## src/rtl/led_top_display.sv

```systemverilog
// led_top_display
// Drives two 4-digit common-cathode seven-segment displays showing a 32-bit
// value as eight hex digits. Both groups are scanned by one shared index so
// digit K(n) of group 0 and group 1 are lit at the same time.
//
// Ports:
//   clk                 system clock, rising edge
//   rst                 synchronous active-high reset (all outputs dark)
//   crtl                0 = display on, 1 = display blanked (scan keeps running)
//   num[31:0]           value to show; num[31:16] on group 0, num[15:0] on group 1
//   LEDx_CA..LEDx_CG    segment a..g of group x, 1 = lit
//   LEDx_DP             decimal point of group x, always 0
//   DNx_K1..DNx_K4      digit selects of group x, K1 leftmost, 1 = selected
module led_top_display #(
    parameter int CLK_DIV = 100000
) (
    input  logic        clk,
    input  logic        rst,
    input  logic        crtl,
    input  logic [31:0] num,
    output logic        LED0_CA,
    output logic        LED0_CB,
    output logic        LED0_CC,
    output logic        LED0_CD,
    output logic        LED0_CE,
    output logic        LED0_CF,
    output logic        LED0_CG,
    output logic        LED0_DP,
    output logic        DN0_K1,
    output logic        DN0_K2,
    output logic        DN0_K3,
    output logic        DN0_K4,
    output logic        LED1_CA,
    output logic        LED1_CB,
    output logic        LED1_CC,
    output logic        LED1_CD,
    output logic        LED1_CE,
    output logic        LED1_CF,
    output logic        LED1_CG,
    output logic        LED1_DP,
    output logic        DN1_K1,
    output logic        DN1_K2,
    output logic        DN1_K3,
    output logic        DN1_K4
);

    localparam int             CW      = $clog2(CLK_DIV);
    localparam logic [CW-1:0]  CNT_MAX = CW'(CLK_DIV - 1);

    logic [CW-1:0] r_cnt;
    logic [1:0]    r_idx;
    logic [6:0]    r_seg0, r_seg1;
    logic [3:0]    r_sel0, r_sel1;

    logic          w_wrap;
    logic [3:0]    w_nib0, w_nib1;

    // Segment pattern {a,b,c,d,e,f,g} for one hex nibble.
    function automatic logic [6:0] f_seg(input logic [3:0] n);
        case (n)
            4'h0:    f_seg = 7'b1111110;
            4'h1:    f_seg = 7'b0110000;
            4'h2:    f_seg = 7'b1101101;
            4'h3:    f_seg = 7'b1111001;
            4'h4:    f_seg = 7'b0110011;
            4'h5:    f_seg = 7'b1011011;
            4'h6:    f_seg = 7'b1011111;
            4'h7:    f_seg = 7'b1110000;
            4'h8:    f_seg = 7'b1111111;
            4'h9:    f_seg = 7'b1111011;
            4'hA:    f_seg = 7'b1110111;
            4'hB:    f_seg = 7'b0011111;
            4'hC:    f_seg = 7'b1001110;
            4'hD:    f_seg = 7'b0111101;
            4'hE:    f_seg = 7'b1001111;
            default: f_seg = 7'b1000111;
        endcase
    endfunction

    assign w_wrap = (r_cnt == CNT_MAX);

    // idx 0 selects the leftmost digit, i.e. the most significant nibble.
    always_comb begin
        w_nib0 = num[31:28];
        w_nib1 = num[15:12];
        case (r_idx)
            2'd0: begin w_nib0 = num[31:28]; w_nib1 = num[15:12]; end
            2'd1: begin w_nib0 = num[27:24]; w_nib1 = num[11:8];  end
            2'd2: begin w_nib0 = num[23:20]; w_nib1 = num[7:4];   end
            default: begin w_nib0 = num[19:16]; w_nib1 = num[3:0]; end
        endcase
    end

    // Outputs are built from the pre-update idx, so each digit gets a full
    // CLK_DIV-cycle dwell with selects and segments switching on one edge.
    always_ff @(posedge clk) begin
        if (rst) begin
            r_cnt  <= '0;
            r_idx  <= '0;
            r_seg0 <= '0;
            r_seg1 <= '0;
            r_sel0 <= '0;
            r_sel1 <= '0;
        end else begin
            r_cnt <= w_wrap ? '0 : r_cnt + 1'b1;
            if (w_wrap)
                r_idx <= r_idx + 2'd1;
            if (crtl) begin
                r_seg0 <= '0;
                r_seg1 <= '0;
                r_sel0 <= '0;
                r_sel1 <= '0;
            end else begin
                r_seg0 <= f_seg(w_nib0);
                r_seg1 <= f_seg(w_nib1);
                r_sel0 <= 4'b1000 >> r_idx;
                r_sel1 <= 4'b1000 >> r_idx;
            end
        end
    end

    assign {LED0_CA, LED0_CB, LED0_CC, LED0_CD, LED0_CE, LED0_CF, LED0_CG} = r_seg0;
    assign {LED1_CA, LED1_CB, LED1_CC, LED1_CD, LED1_CE, LED1_CF, LED1_CG} = r_seg1;
    assign {DN0_K1, DN0_K2, DN0_K3, DN0_K4} = r_sel0;
    assign {DN1_K1, DN1_K2, DN1_K3, DN1_K4} = r_sel1;
    assign LED0_DP = 1'b0;
    assign LED1_DP = 1'b0;

endmodule

```

## config.mk

```make
export PLATFORM = asap7
export DESIGN_NAME = led_top_display
export DESIGN_NICKNAME = d
export VERILOG_FILES = /design/src/rtl/led_top_display.sv
export SDC_FILE = /design/constraint.sdc
export NUM_CORES = 1
export LEC_CHECK = 0
export ABC_AREA = 1
export BUFFER_PORTS_ARGS = -buffer_cell BUFx2_ASAP7_75t_R
export CAP_MARGIN = 20
export CORE_MARGIN = 2.5
export CORE_UTILIZATION = 56
export CORNER = TC
export DETAILED_ROUTE_END_ITERATION = 6
export PLACE_DENSITY = 0.86
export SLEW_MARGIN = 15
export SYNTH_ARGS = -nofsm -noshare
export SYNTH_HDL_FRONTEND = slang
export SYNTH_SLANG_ARGS = --single-unit
```

## constraint.sdc

```tcl
# times in ps, capacitances in fF
create_clock -name clk -period 320 [get_ports clk]
set_clock_uncertainty 20 [all_clocks]
set_input_delay 16 -clock clk [delete_from_list [all_inputs] [get_ports clk]]
set_output_delay 16 -clock clk [all_outputs]
set_load 0.5 [all_outputs]
```

## asap7_excerpts/config.mk

```make
# Excerpt of asap7/config.mk
# The design's config.mk overrides what is set with ?=.
export DONT_USE_CELLS          = *x1p*_ASAP7* *xp*_ASAP7*
export DONT_USE_CELLS          += SDF* ICG*
export IO_PLACER_H             ?= M4
export IO_PLACER_V             ?= M5
export MIN_ROUTING_LAYER       ?= M2
export MIN_CLK_ROUTING_LAYER   ?= M4
export MAX_ROUTING_LAYER       ?= M7
```

## asap7_excerpts/tech.lef

```lef
# Excerpt of asap7/lef/asap7_tech_1x_201209.lef
LAYER M2
  TYPE ROUTING ;
  DIRECTION HORIZONTAL ;
  WIDTH 0.018 ;
  PITCH 0.045 0.036 ;
END M2
LAYER M3
  TYPE ROUTING ;
  DIRECTION VERTICAL ;
  PITCH 0.036 ;
  WIDTH 0.018 ;
END M3
LAYER M4
  TYPE ROUTING ;
  DIRECTION HORIZONTAL ;
  PITCH 0.048 ;
  WIDTH 0.024 ;
END M4
LAYER M5
  TYPE ROUTING ;
  DIRECTION VERTICAL ;
  PITCH 0.048 ;
  WIDTH 0.024 ;
END M5
LAYER M6
  TYPE ROUTING ;
  DIRECTION HORIZONTAL ;
  PITCH 0.064 ;
  WIDTH 0.032 ;
END M6
LAYER M7
  TYPE ROUTING ;
  DIRECTION VERTICAL ;
  PITCH 0.064 ;
  WIDTH 0.032 ;
  TYPE ROUTING ;
  DIRECTION VERTICAL ;
END M7
# Excerpt of asap7/lef/asap7sc7p5t_28_R_1x_220121a.lef
SITE asap7sc7p5t
  CLASS CORE ;
  SIZE 0.054 BY 0.270 ;
END asap7sc7p5t
```

## asap7_excerpts/setRC.tcl

```tcl
# Excerpt of asap7/setRC.tcl
# Resistance in kohm and capacitance in fF, per um of wire. Final timing uses extracted values instead.
set_layer_rc -layer M2 -resistance 4.62311E-02 -capacitance 1.84542E-01
set_layer_rc -layer M3 -resistance 3.63251E-02 -capacitance 1.53955E-01
set_layer_rc -layer M4 -resistance 2.03083E-02 -capacitance 1.89434E-01
set_layer_rc -layer M5 -resistance 1.93005E-02 -capacitance 1.71593E-01
set_layer_rc -layer M6 -resistance 1.18619E-02 -capacitance 1.76146E-01
set_layer_rc -layer M7 -resistance 1.25311E-02 -capacitance 1.47030E-01
set_wire_rc -signal -resistance 3.23151E-02 -capacitance 1.73323E-01
set_wire_rc -clock -resistance 5.13971E-02 -capacitance 1.44549E-01
```

## asap7_excerpts/cells.lib

```liberty
/* Excerpt of the cell library that the flow read, with its values unchanged. It holds, for a
   selection of cell families, the type with the most total area after synthesis of run 1. Some
   cells of the worst setup path after layout of run 1 are included. Delay tables are given for some
   arcs of that path. Further tables are examples, with their first few index points only. Units and
   nominal conditions, the same in each file, are given once. Other cells, attributes and tables are
   omitted. */
/* asap7/lib/NLDM/asap7sc7p5t_AO_RVT_TT_nldm_211120.lib.gz */
library (asap7sc7p5t_AO_RVT_TT_nldm_211120) {
  delay_model : table_lookup;
  capacitive_load_unit (1,ff);
  leakage_power_unit : "1pW";
  time_unit : "1ps";
  voltage_unit : "1V";
  input_threshold_pct_fall : 50;
  input_threshold_pct_rise : 50;
  nom_temperature : 25;
  nom_voltage : 0.7;
  output_threshold_pct_fall : 50;
  output_threshold_pct_rise : 50;
  slew_lower_threshold_pct_fall : 10;
  slew_lower_threshold_pct_rise : 10;
  slew_upper_threshold_pct_fall : 90;
  slew_upper_threshold_pct_rise : 90;
  operating_conditions (PVT_0P7V_25C) {
    process : 1;
    temperature : 25;
    voltage : 0.7;
  }
  lu_table_template (delay_template_7x7_x1) {
    variable_1 : input_net_transition;
    variable_2 : total_output_net_capacitance;
  }
  cell (AOI21x1_ASAP7_75t_R) {
    area : 0.11664;
    pin (Y) {
      direction : output;
      function : "(!A1 * !B) + (!A2 * !B)";
      timing () {
        related_pin : "A2";
        timing_sense : negative_unate;
        timing_type : combinational;
        cell_rise (delay_template_7x7_x1) {
          index_1 ("5, 10, 20, 40, 80, 160, 320");
          index_2 ("0.36, 0.72, 1.44, 2.88, 5.76, 11.52, 23.04");
          values ( \
            "8.81627, 10.2534, 13.0825, 18.6841, 29.846, 52.1161, 96.6249", \
            "10.205, 11.6247, 14.4887, 20.0967, 31.2791, 53.5571, 98.0454", \
            "12.4691, 14.1163, 17.1697, 22.8172, 33.9947, 56.2696, 100.784", \
            "15.6743, 17.6764, 21.3561, 27.8388, 39.3208, 61.6117, 106.311", \
            "20.0445, 22.7222, 27.3163, 35.4464, 48.9634, 72.4076, 117.14", \
            "26.1347, 29.6034, 35.6474, 46.218, 63.007, 91.2883, 138.723", \
            "35.3782, 39.8761, 47.9934, 61.3944, 83.2175, 118.549, 175.997" \
          );
        }
      }
    }
    pin (A1) {
      direction : input;
      capacitance : 1.11252;
      rise_capacitance : 1.09883;
      fall_capacitance : 1.11252;
    }
    pin (A2) {
      direction : input;
      capacitance : 0.963289;
      rise_capacitance : 0.963289;
      fall_capacitance : 0.962465;
    }
    pin (B) {
      direction : input;
      capacitance : 1.13437;
      rise_capacitance : 1.13437;
      fall_capacitance : 1.1324;
    }
  }
}
/* asap7/lib/NLDM/asap7sc7p5t_SEQ_RVT_TT_nldm_220123.lib */
library (asap7sc7p5t_SEQ_RVT_TT_nldm_220123) {
  power_lut_template (passive_power_template_7x1) {
    variable_1 : input_transition_time;
  }
  cell (DFFHQNx1_ASAP7_75t_R) {
    area : 0.2916;
    leakage_power () {
      value : 229.737;
    }
    pin (QN) {
      direction : output;
      function : "IQN";
    }
    pin (CLK) {
      direction : input;
      capacitance : 0.474736;
      rise_capacitance : 0.474467;
      fall_capacitance : 0.474736;
      internal_power () {
        when : "(!D * !QN)";
        fall_power (passive_power_template_7x1) {
          index_1 ("5, 10, 20");
          values ( \
            "0.573837, 0.570405, 0.564506" \
          );
        }
      }
    }
    pin (D) {
      direction : input;
      capacitance : 0.558822;
      rise_capacitance : 0.558822;
      fall_capacitance : 0.555706;
    }
    ff (IQN,IQNN) {
      clocked_on : "CLK";
      next_state : "!D";
    }
  }
}
/* asap7/lib/NLDM/asap7sc7p5t_SIMPLE_RVT_TT_nldm_211120.lib.gz */
library (asap7sc7p5t_SIMPLE_RVT_TT_nldm_211120) {
  lu_table_template (delay_template_7x7_x1) {
    variable_1 : input_net_transition;
    variable_2 : total_output_net_capacitance;
  }
  power_lut_template (power_template_7x7_x1) {
    variable_1 : input_transition_time;
    variable_2 : total_output_net_capacitance;
  }
  cell (NAND2x1_ASAP7_75t_R) {
    area : 0.08748;
    leakage_power () {
      value : 91.2355;
    }
    pin (Y) {
      direction : output;
      function : "(!A) + (!B)";
    }
    pin (A) {
      direction : input;
      capacitance : 0.990183;
      rise_capacitance : 0.990183;
      fall_capacitance : 0.953971;
    }
    pin (B) {
      direction : input;
      capacitance : 0.990331;
      rise_capacitance : 0.988843;
      fall_capacitance : 0.990331;
    }
  }
  cell (NAND2x2_ASAP7_75t_R) {
    area : 0.1458;
    pin (Y) {
      direction : output;
      function : "(!A) + (!B)";
      timing () {
        related_pin : "B";
        timing_sense : negative_unate;
        timing_type : combinational;
        cell_fall (delay_template_7x7_x1) {
          index_1 ("5, 10, 20, 40, 80, 160, 320");
          index_2 ("1.44, 2.88, 5.76, 11.52, 23.04, 46.08, 92.16");
          values ( \
            "6.6907, 8.81824, 12.998, 21.2762, 37.8452, 70.8431, 136.907", \
            "8.28015, 10.4692, 14.6821, 22.9604, 39.4887, 72.4821, 138.552", \
            "10.3667, 13.2746, 17.8812, 26.0806, 42.7069, 75.7396, 141.691", \
            "13.0418, 17.0663, 23.338, 32.9277, 49.4609, 82.2981, 148.243", \
            "16.1875, 21.5632, 30.1308, 43.3229, 62.8955, 95.7651, 161.889", \
            "19.5109, 26.8865, 38.7054, 56.6255, 83.0097, 122.877, 189.065", \
            "21.7025, 32.0302, 47.9906, 72.6383, 109.152, 162.403, 242.43" \
          );
        }
      }
    }
    pin (A) {
      direction : input;
      capacitance : 1.92205;
      rise_capacitance : 1.92205;
      fall_capacitance : 1.84754;
    }
    pin (B) {
      direction : input;
      capacitance : 2.03952;
      rise_capacitance : 2.03814;
      fall_capacitance : 2.03952;
    }
  }
  cell (NOR2x1_ASAP7_75t_R) {
    area : 0.08748;
    leakage_power () {
      value : 82.0628;
    }
    pin (Y) {
      direction : output;
      function : "(!A * !B)";
      timing () {
        related_pin : "B";
        timing_sense : negative_unate;
        timing_type : combinational;
        cell_fall (delay_template_7x7_x1) {
          index_1 ("5, 10, 20, 40, 80, 160, 320");
          index_2 ("0.72, 1.44, 2.88, 5.76, 11.52, 23.04, 46.08");
          values ( \
            "7.43746, 9.9339, 14.7059, 24.0768, 42.7838, 80.1094, 154.764", \
            "9.06089, 11.5417, 16.4448, 25.7787, 44.5342, 81.8424, 156.466", \
            "11.6821, 14.8341, 19.867, 29.299, 48.0189, 85.2409, 159.968", \
            "15.2783, 19.5744, 26.2043, 36.3938, 55.0684, 92.5107, 166.811", \
            "20.1884, 25.9605, 35.1044, 48.7026, 69.7167, 107.044, 181.205", \
            "26.9752, 34.8514, 47.2917, 66.0905, 94.0984, 135.964, 210.14", \
            "36.3657, 47.0843, 63.6853, 89.4632, 127.108, 184.665, 268.804" \
          );
        }
      }
      internal_power () {
        related_pin : "B";
        rise_power (power_template_7x7_x1) {
          index_1 ("5, 10");
          index_2 ("0.72, 1.44");
          values ( \
            "0.228081, 0.232551", \
            "0.22085, 0.227728" \
          );
        }
      }
    }
    pin (A) {
      direction : input;
      capacitance : 1.00136;
      rise_capacitance : 0.963743;
      fall_capacitance : 1.00136;
    }
    pin (B) {
      direction : input;
      capacitance : 1.01718;
      rise_capacitance : 1.01718;
      fall_capacitance : 1.01471;
    }
  }
}
```

The excerpt's cells in the synthesized netlist of run 1
- cells by type (cell ; count ; area (um2)):
    DFFHQNx1 ; 37 ; 10.789
    NOR2x1 ; 36 ; 3.149
    NAND2x1 ; 32 ; 2.799
    AOI21x1 ; 22 ; 2.566
    NAND2x2 ; 4 ; 0.583
    other types (27) ; 177 ; 16.782
    total ; 308 ; 36.669

Slew, load and delay along the final worst setup path of run 1
Loads are pin plus wire capacitance. Wire resistance can move a delay away from a plain table lookup.
- path type: register -> register
- clock arrival at the launching flip-flop: 51.8 ps
- arcs (cell ; pins ; edge in and out ; wire delay to the input (ps) ; input slew (ps) ; load (fF) ; arc delay (ps)):
    DFFHQNx1 ; CLK to QN ; rise to rise ; 0.0 ; 34.8 ; 1.22 ; 59.2
    BUFx6f ; A to Y ; rise to rise ; 0.0 ; 22.4 ; 19.06 ; 31.4
    INVx5 ; A to Y ; rise to fall ; 0.9 ; 34.5 ; 8.76 ; 17.4
    NAND2x2 ; A to Y ; fall to rise ; 0.5 ; 21.5 ; 7.09 ; 27.5
    NOR2x1 ; B to Y ; rise to fall ; 0.4 ; 39.7 ; 1.08 ; 17.3
    NOR2x1 ; B to Y ; fall to rise ; 0.1 ; 17.4 ; 3.11 ; 21.6
    NAND2x2 ; B to Y ; rise to fall ; 0.2 ; 32.7 ; 3.16 ; 16.2
    AOI21x1 ; A2 to Y ; fall to rise ; 0.2 ; 19.0 ; 5.13 ; 31.0
    BUFx6f ; A to Y ; rise to rise ; 0.6 ; 54.7 ; 2.51 ; 26.8
    OAI21x1 ; A1 to Y ; rise to fall ; 0.2 ; 9.7 ; 1.15 ; 10.0
    NOR2x1 ; B to Y ; fall to rise ; 0.1 ; 30.9 ; 0.59 ; 13.4
- data arrival time: 326.7 ps
- data required time: 339.9 ps
- path slack: 13.1 ps

==> summary.txt, run 1 <==
Run status
  – Status: complete, no violations

Layout
  – Fill cells: 331
  – Fin cells: 443
  – Number of diodes: 0
  – Final Util: 69.5%
  – Share of cells above drive strength 1: 35.3%
  – Area Overhead vs Synth: 19.4%
  – Post-layout net count: 419

Global route
  – GRT Resource Usage Total: 5.05%
  – First-pass GRT wire length: 1.13 mm
  – Pin count of the biggest net entering global routing: 14
  – Remaining Overflow, GRT: 0
  – Number of global-route vias before repair: 2475

Routing
  – 1st-pass router iterations: 3
  – Drt wl/cell: 1.60 µm
  – # DRC: 0
  – DR vias/cell: 5.79
  – Wl on M2: 232 µm
  – Routed via count: 2563
  – Routed wl M4: 78 µm
  – Top Layer Used: M5
  – 1st-iter DRT viols: 52
  – M3 routed WL: 343 µm
  – Total wire length: 709 µm
  – Antenna-violating nets left: 0

Floorplan
  – IO Count: 59
  – Die W: 13.1 µm
  – Placeable Area: 63.0 µm²
  – Rows: 29
  – Initial core utilization: 58.2%
  – Die Span Y: 13.1 µm
  – Die area: 171 µm²

Setup path
  – Buffer and inverter count on the worst path: 3
  – Crit-path slowest cell: DFFHQNx1
  – Startpoint Class: register
  – CP max stage delay: 59 ps
  – Worst r2r src: r_idx[1]$_SDFFE_PP0P_
  – Crit path from: r_idx[1]$_SDFFE_PP0P_
  – Critical path arrival: 327 ps
  – R2R depth: 10
  – Worst reg2reg setup slack: 13 ps
  – Top cell family by delay on the critical path: simple AND/OR/NAND/NOR gates
  – Most common cell on crit path: NOR2x1
  – End of the critical path: r_seg0[1]$_SDFF_PP0_
  – Crit path cell chain: BUFx6f, INVx5, NAND2x2, NOR2x1, NOR2x1, NAND2x2, AOI21x1, BUFx6f, OAI21x1, NOR2x1
  – CP Max Fanout: 13
  – Setup crit end kind: register
  – Worst Path Class, Setup: reg -> reg
  – Worst R2R End: r_seg0[1]$_SDFF_PP0_
  – CP required: 340 ps
  – Critical path depth: 10

Placed design
  – GP Congestion: 0.576
  – PortBufs: 56
  – Placed Cells: 420
  – Setup WS pre-CTS: 15.4 ps
  – DPL Wire Length: 601 µm

Synthesis
  – Post-synth top area share: 29.4%
  – Mapped Area: 36.7 µm²
  – Synth top area cells: DFFHQNx1 (29%), NOR2x1 (8.6%), NAND2x1 (7.6%)
  – Syn Area/Cell: 0.119 µm²
  – Synth Flop Type: DFFHQNx1
  – Most common cell in the netlist: INVx1
  – Sequential element share of the synthesized area: 29.4%
  – Synth Warn #: 1
  – Async SR Flop Fraction: 0%
  – Synthesis-stage register bit count: 37
  – List of most frequent post-synthesis cells: INVx1 (52), DFFHQNx1 (37), NOR2x1 (36)
  – Area leader, netlist: DFFHQNx1
  – Mapped Cells: 308
  – Post-synth cell types: 32

CTS
  – CTS tree: built
  – H-tree levels: 2
  – Latest clock arrival within the worst-skew pair: 55 ps
  – CTS Buf Count: 5
  – Reg clk slew, reported paths: 41 ps
  – Clock tree sinks: 37
  – Clock tree root driver cell: BUFx2
  – Clock buffer depth: 2

Worst hold path
  – Worst Hold Class: in -> reg
  – Hold path depth: 5

Pwr
  – Clock Power Share: 28.7%
  – Sw Ratio: 28.9%
  – Reg power frac: 51.3%
  – Peak supply drop: 1600 µV
  – Comb power frac: 19.9%
  – Power per standard cell area: 6300 nW/µm²
  – Internal power: 196 µW
  – Lkg Pwr: 0.0372 µW
  – Switching pwr: 79.6 µW

Timing
  – Final Hold Viols: 0
  – Final setup vio count: 0
  – Rel. slew slack: 62.5%
  – Final min period: 307 ps
  – Final Max Tran Viols: 0
  – Final period util: 95.9%
  – Fmax: 3260 MHz
  – Final Worst Setup Slack: 13.1 ps
  – Worst-Margin Slew: 120 ps

Run
  – Total of max-cap violations: 0
[worst min-delay path by stage]
stage	start	endpoint	slack (ps)
after global placement	rst	r_idx[1]$_SDFFE_PP0P_	17
after global routing	num[2]	r_seg1[2]$_SDFF_PP0_	2
after floorplan	rst	r_idx[1]$_SDFFE_PP0P_	-9
after CTS	rst	r_cnt[3]$_SDFF_PP0_	1
final	rst	r_cnt[3]$_SDFF_PP0_	2
after detailed placement	rst	r_idx[1]$_SDFFE_PP0P_	17
[cell type report]
| cell class | instances | area, µm² | share of cell area, % |
|---|---|---|---|
| tap | 58 | 1.69 | 3.86 |
| clock buffer | 6 | 0.569 | 1.30 |
| multi-input combinational | 198 | 21.4 | 48.9 |
| tie | 2 | 0.0875 | 0.200 |
| sequential | 37 | 10.8 | 24.6 |
| timing repair buffer | 79 | 6.12 | 14.0 |
| clock inverter | 2 | 0.146 | 0.333 |
| inverter | 61 | 2.96 | 6.76 |
[worst reg2reg max path, stage by stage (launching register included)]
cell and delay, ps:
DFFHQNx1 59, BUFx6f 31, INVx5 18, NAND2x2 28, NOR2x1 18, NOR2x1 22, NAND2x2 16, AOI21x1 31
BUFx6f 27, OAI21x1 10, NOR2x1 13
[stage by stage]
| step | total power [µW] | area, µm² | hold slack (ps) | setup TNS (ps) |
|---|---|---|---|---|
| 2_1_floorplan | 184 | 36.7 | -9.29 | 0 |
| 3_3_place_gp | 199 | 41.8 | 17.3 | 0 |
| 3_5_place_dp | 200 | 41.8 | 17.2 | 0 |
| 4_1_cts | 276 | 43.3 | 1.46 | 0 |
| 5_1_grt | 285 | 43.8 | 2.21 | -0.452 |
| 6_report | 276 | 43.8 | 1.81 | 0 |
[cells by family after synthesis]
kind of cell	count (synthesis)	share of synthesized area, %
AOI/OAI and AO/OA	55	17.7
and+or+nand+nor	137	38.1
other	1	0.119
xor gates and xnor gates	6	2.66
DFF	37	29.4
buffers and inverters	72	12.0
[state kept, by name, summed over array words and instances, names as in the netlist]
signal / flops
r_seg1: 7
r_sel1: 4
r_idx: 2
r_cnt: 17
r_seg0: 7
[timing repair]
item                                   in CTS  in global routing
endpoints found under the hold margin      21                  0
setup buffers                               0                  5
setup endpoints to repair                   0                  1
resized for setup                           0                  1
hold buffers                               10                  0
[cells in the final DEF, fill, tap and decap left out, drive strengths merged, types with 4 or more instances in the layout]
| cell type | count |
|---|---|
| OA21 | 4 |
| OR3 | 4 |
| OAI21 | 21 |
| AND4 | 5 |
| NAND3 | 11 |
| OAI22 | 6 |
| NOR2 | 46 |
| BUF | 85 |
| AND3 | 15 |
| INV | 63 |
| AOI21 | 22 |
| AND2 | 13 |
| DFFHQN | 37 |
| NAND2 | 36 |
[power by group through the flow]
stage                     Combinational, µW  Clock [µW]  Sequential (µW)
after floorplan                        36.4           0              147
final                                  55.0        79.2              142
after CTS                              53.9        80.2              142
after detailed placement               52.0           0              148
after global placement                 51.6           0              148
after global routing                   58.3        85.1              142
[routing by layer]
| metal | vias up | global-route usage [%] |
|---|---|---|
| M7 | - | 0 |
| M6 | 0 | 0 |
| M5 | 0 | 2.33 |
| M4 | 37 | 2.01 |
| M3 | 115 | 10.5 |
| M2 | 1306 | 9.63 |
| M1 | 1105 | - |
No activity file was read; power rests on OpenSTA's default activity.
==> inputs of run 2 (changes only) <==
Settings changed: CORE_UTILIZATION 56 to 55, PLACE_DENSITY 0.86 to 0.85.
==> run 2 against run 1 <==
Global-route usage is 0.077 points lower; non-clock buffer count did not move; wire length up 0.99%; design area is 0.17% higher; via count rose by 2.6%; setup slack better by 0.69 ps; flip-flop and latch count unchanged; clock power is 14% lower; register-to-register slack about the same; total power fell by 4.3%; worst hold slack improved by 3.8 ps; fmax grew 0.22%; critical path type unchanged; critical endpoint is now r_seg0[3]$_SDFF_PP0_; largest cell class unchanged.
==> summary.txt, run 2 (synthesis results as in run 1) <==
Layout
  – Max reg flops: 17 (unchanged)
  – Largest regs: r_cnt x17, r_seg0 x7, r_seg1 x7 (unchanged)
  – Share of cells above drive strength 1: 35.1% (was 35.3%)
  – Area Overhead vs Synth: 19.6% (was 19.4%)
  – Number of diodes: 0 (unchanged)
  – Most common cell after layout, fill and taps aside: BUFx2 (unchanged)
  – Design area: 43.9 µm² (was 43.8 µm²)
  – Fin cells: 443 (unchanged)
  – Most frequent cells in the layout: BUFx2 (66), INVx1 (52), NOR2x1 (37), DFFHQNx1 (37), NAND2x1 (32) (was BUFx2 (71), INVx1 (52), DFFHQNx1 (37))
  – Post-layout net count: 420 (was 419)
  – Largest register by flop count: r_cnt (unchanged)

Routing
  – Drt wl/cell: 1.62 µm (was 1.60 µm)
  – Routed via count: 2630 (was 2563)
  – Total wire length: 716 µm (was 709 µm)
  – 1st-pass router iterations: 4 (was 3)
  – DR vias/cell: 5.94 (was 5.79)
  – # DRC: 0 (unchanged)
  – Antenna-violating nets left: 0 (unchanged)
  – 1st-iter DRT viols: 61 (was 52)

Run status
  – Status: complete, no violations (unchanged)

Timing
  – Final period util: 95.7% (was 95.9%)
  – Final min period: 306 ps (was 307 ps)
  – Final Hold Viols: 0 (unchanged)
  – RSZ-0062 raised after global routing: false
  – Fmax: 3270 MHz (was 3260 MHz)
  – Worst-Margin Slew: 121 ps (was 120 ps)
  – Final Max Tran Viols: 0 (unchanged)
  – Hold slack final: 5.65 ps (was 1.81 ps)
  – Final setup vio count: 0 (unchanged)
  – Setup TNS: 0 ps (unchanged)
  – Rel. slew slack: 62.3% (was 62.5%)

Global route
  – GRT Resource Usage Total: 4.97% (was 5.05%)
  – Pin count of the biggest net entering global routing: 12 (was 14)
  – Number of global-route vias before repair: 2519 (was 2475)
  – First-pass GRT wire length: 1.14 mm (was 1.13 mm)
  – Remaining Overflow, GRT: 0 (unchanged)

Setup path
  – Worst r2r src: r_idx[1]$_SDFFE_PP0P_ (unchanged)
  – Critical path arrival: 323 ps (was 327 ps)
  – End of the critical path: r_seg0[3]$_SDFF_PP0_ (was r_seg0[1]$_SDFF_PP0_)
  – Crit path from: r_idx[1]$_SDFFE_PP0P_ (unchanged)
  – R2R depth: 9 (was 10)
  – Worst Path Class, Setup: reg -> reg (unchanged)
  – CP Max Fanout: 8 (was 13)
  – Startpoint Class: register (unchanged)
  – Setup crit end kind: register (unchanged)
  – Worst R2R End: r_seg0[3]$_SDFF_PP0_ (was r_seg0[1]$_SDFF_PP0_)
  – CP required: 337 ps (was 340 ps)
  – Worst reg2reg setup slack: 14 ps (was 13 ps)

Floorplan
  – Rows: 29 (unchanged)
  – Die Span Y: 13.2 µm (was 13.1 µm)
  – Placeable Area: 63.4 µm² (was 63.0 µm²)
  – Die W: 13.2 µm (was 13.1 µm)
  – IO Count: 59 (unchanged)
  – Initial core utilization: 57.8% (was 58.2%)
  – Die area: 173 µm² (was 171 µm²)

CTS
  – CTS tree: built (unchanged)
  – H-tree levels: 2 (unchanged)
  – Clock buffer depth: 2 (unchanged)
  – Reg clk slew, reported paths: 34 ps (was 41 ps)
  – Clock tree sinks: 37 (unchanged)
  – Clock tree root driver cell: BUFx2 (unchanged)
  – CTS Buf Count: 5 (unchanged)
  – Latest clock arrival within the worst-skew pair: 52 ps (was 55 ps)

Pwr
  – Lkg Pwr: 0.0377 µW (was 0.0372 µW)
  – Sw Ratio: 28.4% (was 28.9%)
  – Power per standard cell area: 6020 nW/µm² (was 6300 nW/µm²)
  – Internal power: 189 µW (was 196 µW)
  – Reg power frac: 53.7% (was 51.3%)
  – Clock Power Share: 25.7% (was 28.7%)
  – Peak supply drop: 1780 µV (was 1600 µV)
  – Comb power frac: 20.6% (was 19.9%)
  – Switching pwr: 74.8 µW (was 79.6 µW)

Worst hold path
  – Worst Hold Class: in -> reg (unchanged)

Placed design
  – PortBufs: 56 (unchanged)
  – DPL Wire Length: 608 µm (was 601 µm)
  – Placed Cells: 421 (was 420)
  – GP Congestion: 0.577 (was 0.576)
  – Post-DP Area: 41.9 µm² (was 41.8 µm²)

Run
  – Total of max-cap violations: 0 (unchanged)
run 2: worst min path at each step:
stage            start                     to  slack (ps)  cells past startpoint
5_1_grt            rst  r_idx[1]$_SDFFE_PP0P_           4                      5
3_3_place_gp       rst  r_idx[1]$_SDFFE_PP0P_          19                      2
4_1_cts        num[30]   r_seg0[0]$_SDFF_PP0_         0.7                      6
6_report        num[7]   r_seg1[4]$_SDFF_PP0_           6                      7
3_5_place_dp       rst  r_idx[1]$_SDFFE_PP0P_          19                      2
2_1_floorplan      rst  r_idx[1]$_SDFFE_PP0P_          -9                      1
run 2: area by class of cell:
cell class / instances / area [µm²]
tie: 2 / 0.0875
sequential: 37 / 10.8
inverter: 61 / 2.96
multi-input combinational: 199 / 21.5
clock buffer: 7 / 0.554
timing repair buffer: 79 / 6.27
tap: 58 / 1.69
fill: 323 / 19.6
run 2: routing by layer:
metal | vias up | GRT usage (%) | routed length [µm]
M7 | - | 0 | 0
M6 | 0 | 0 | 0
M5 | 0 | 2.96 | 64
M4 | 40 | 1.46 | 52
M3 | 140 | 9.94 | 340
M2 | 1343 | 9.80 | 259
M1 | 1107 | - | -
run 2: power by group through the flow:
| stage | registers [µW] | clock network, µW | logic (µW) |
|---|---|---|---|
| 3_5_place_dp | 148 | 0 | 51.8 |
| 3_3_place_gp | 148 | 0 | 51.4 |
| 6_report | 142 | 67.8 | 54.5 |
| 5_1_grt | 142 | 72.4 | 57.9 |
| 2_1_floorplan | 147 | 0 | 36.4 |
| 4_1_cts | 142 | 68.4 | 52.6 |
run 2: repair_timing:
action                                 4_1_cts  5_1_grt
setup endpoints to repair                    0        4
endpoints found under the hold margin        9        0
setup buffers                                0       10
gates resized for setup                      0        1
hold buffers                                 4        0
run 2: stage by stage:
step / setup WS, ps / total power [µW] / util, %
3_5_place_dp: 3.94 / 200 / 66.1
2_1_floorplan: 35.2 / 184 / -
5_1_grt: 0.545 / 272 / 69.2
4_1_cts: 3.50 / 263 / 67.4
3_3_place_gp: 7.43 / 199 / 66.1
6_report: 13.8 / 264 / 69.2
run 2: critical path, stage by stage (launching register included):
cell,delay [ps]
DFFHQNx1,71
BUFx6f,31
BUFx3,22
NAND3x1,16
NAND2x1,15
NOR2x2,30
INVx5,15
AOI21x1,35
AOI21x1,20
AOI21x1,14
==> inputs of run 3 (changes only) <==
Settings changed: CORE_UTILIZATION 55 to 40, PLACE_DENSITY 0.85 to 0.67.
==> run 3 against run 2 <==
Core utilization down 20 points; final cell count rose by 0.23%; sequential share of layout area is 0.41 points higher; setup slack got worse by 3.2 ps; clock power about the same; total power down 0.71%; worst hold slack got worse by 1.9 ps; largest cell class unchanged; largest power group unchanged.
==> summary.txt, run 3 (synthesis results as in run 1) <==
Layout
  – Number of diodes: 0 (unchanged)
  – Fin cells: 444 (was 443)
  – Post-layout net count: 411 (was 420)
  – Multi-input logic area: 21.4 µm² (was 21.5 µm²)
  – Most frequent cells in the layout: BUFx2 (72), INVx1 (52), DFFHQNx1 (37) (was BUFx2 (66), INVx1 (52), NOR2x1 (37), DFFHQNx1 (37), NAND2x1 (32))
  – Most common cell after layout, fill and taps aside: BUFx2 (unchanged)
  – Area Overhead vs Synth: 17.7% (was 19.6%)
  – Final Util: 49.5% (was 69.2%)
  – Max reg flops: 17 (unchanged)
  – Largest register by flop count: r_cnt (unchanged)
  – Design area: 43.2 µm² (was 43.9 µm²)
  – Reg area: 10.8 µm² (unchanged)
  – Largest regs: r_cnt x17, r_seg0 x7, r_seg1 x7 (unchanged)
  – Share of cells above drive strength 1: 33.8% (was 35.1%)
  – Fill cells: 476 (was 323)

Routing
  – Antenna-violating nets left: 0 (unchanged)
  – Wl on M2: 277 µm (was 259 µm)
  – M3 routed WL: 312 µm (was 340 µm)
  – Routed wl M4: 67 µm (was 52 µm)
  – 1st-pass router iterations: 4 (unchanged)
  – Total wire length: 711 µm (was 716 µm)
  – 1st-iter DRT viols: 28 (was 61)
  – Routed via count: 2440 (was 2630)
  – # DRC: 0 (unchanged)
  – DR vias/cell: 5.50 (was 5.94)
  – Drt wl/cell: 1.60 µm (was 1.62 µm)

Timing
  – Final Hold Viols: 0 (unchanged)
  – Final period util: 96.7% (was 95.7%)
  – Setup TNS: 0 ps (unchanged)
  – Rel. slew slack: 62.4% (was 62.3%)
  – Fmax: 3230 MHz (was 3270 MHz)
  – Final Max Tran Viols: 0 (unchanged)
  – RSZ-0062 raised after global routing: false (unchanged)
  – Worst-Margin Slew: 120 ps (was 121 ps)
  – Final setup vio count: 0 (unchanged)
  – Final min period: 309 ps (was 306 ps)

Floorplan
  – Initial core utilization: 42.0% (was 57.8%)
  – Die area: 212 µm² (was 173 µm²)
  – Die Span Y: 14.6 µm (was 13.2 µm)
  – Die W: 14.6 µm (was 13.2 µm)
  – Rows: 34 (was 29)
  – IO Count: 59 (unchanged)
  – Placeable Area: 87.2 µm² (was 63.4 µm²)

CTS
  – Clock tree sinks: 37 (unchanged)
  – CTS tree: built (unchanged)
  – Setup Buffers After CTS: 0 (unchanged)
  – Clock buffer depth: 2 (unchanged)
  – Clock tree root driver cell: BUFx2 (unchanged)
  – H-tree levels: 2 (unchanged)
  – CTS Buf Count: 5 (unchanged)
  – Latest clock arrival within the worst-skew pair: 53 ps (was 52 ps)
  – Reg clk slew, reported paths: 33 ps (was 34 ps)

Setup path
  – Setup crit end kind: register (unchanged)
  – Worst Path Class, Setup: reg -> reg (unchanged)
  – Critical path arrival: 328 ps (was 323 ps)
  – Startpoint Class: register (unchanged)
  – CP required: 338 ps (was 337 ps)
  – CP Max Fanout: 13 (was 8)

Placed design
  – Placed Cells: 427 (was 421)
  – GP Congestion: 0.537 (was 0.577)
  – PortBufs: 56 (unchanged)
  – DPL Wire Length: 607 µm (was 608 µm)
  – Post-DP Area: 41.9 µm² (about the same)

Run status
  – Status: complete, no violations (unchanged)

Worst hold path
  – Worst Hold Class: in -> reg (unchanged)

Global route
  – First-pass GRT wire length: 1.13 mm (was 1.14 mm)
  – Pin count of the biggest net entering global routing: 14 (was 12)
  – Number of global-route vias before repair: 2397 (was 2519)
  – Remaining Overflow, GRT: 0 (unchanged)
  – GRT Resource Usage Total: 4.12% (was 4.97%)

Pwr
  – Peak supply drop: 1840 µV (was 1780 µV)
  – Lkg Pwr: 0.0358 µW (was 0.0377 µW)
  – Power per standard cell area: 6070 nW/µm² (was 6020 nW/µm²)
  – Total Power: 262 µW (was 264 µW)

Run
  – Total of max-cap violations: 0 (unchanged)
## run 3: stage by stage
step                      hold slack (ps)  setup slack (ps)
after floorplan                     -9.29              35.2
after global placement               17.5              17.8
final                                3.74              10.6
after global routing                 3.57             0.300
after CTS                            3.27              11.3
after detailed placement             17.5              13.9
## run 3: worst paths after layout
path	startpoint	endpoint	slack [ps]	cells after the start
worst max-delay path	r_idx[1]$_SDFFE_PP0P_	r_seg0[3]$_SDFF_PP0_	11	9
worst min-delay path	rst	r_idx[1]$_SDFFE_PP0P_	4	5
worst max register to register	r_idx[1]$_SDFFE_PP0P_	r_seg0[3]$_SDFF_PP0_	11	9
worst min register to register	r_cnt[2]$_SDFF_PP0_	r_cnt[2]$_SDFF_PP0_	45	2
## run 3: worst max-delay path, stage by stage (launching register included)
cell	delay, ps
DFFHQNx1	59
BUFx6f	32
INVx5	17
NAND2x2	27
NOR2x1	18
NOR2x1	22
NAND2x2	24
AOI21x1	38
AOI21x1	20
AOI21x1	14
## run 3: cell type report
cell class / instances / area share, %
inverters: 61 / 6.82
well taps: 68 / 4.59
multi-input cells: 198 / 49.7
flip-flops and latches: 37 / 25.0
tie cells: 2 / 0.203
repair buffers: 71 / 12.4
clock buffers: 7 / 1.28
## run 3: metal layers
layer  track usage (%)  up-vias  share of wire (%)
M6                   0        0                  0
M4                1.74       35                9.4
M2                8.83     1210                 39
M5                2.02        2                7.6
M7                   0        -                  0
M3                7.59      105                 44
M1                   -     1088                  -
## run 3: power by group
part | internal [µW] | switching (µW) | leakage, µW | total (µW)
sequential | 140 | 1.59 | 0.00821 | 142
combinational | 22.8 | 29.5 | 0.0270 | 52.4
clock | 24.7 | 43.4 | 0.000546 | 68.1
## run 3: what timing repair did
| action | 4_1_cts | 5_1_grt |
|---|---|---|
| hold buffers | 10 | 0 |
| endpoints found under the hold margin | 20 | 0 |
| resized for setup | 0 | 0 |
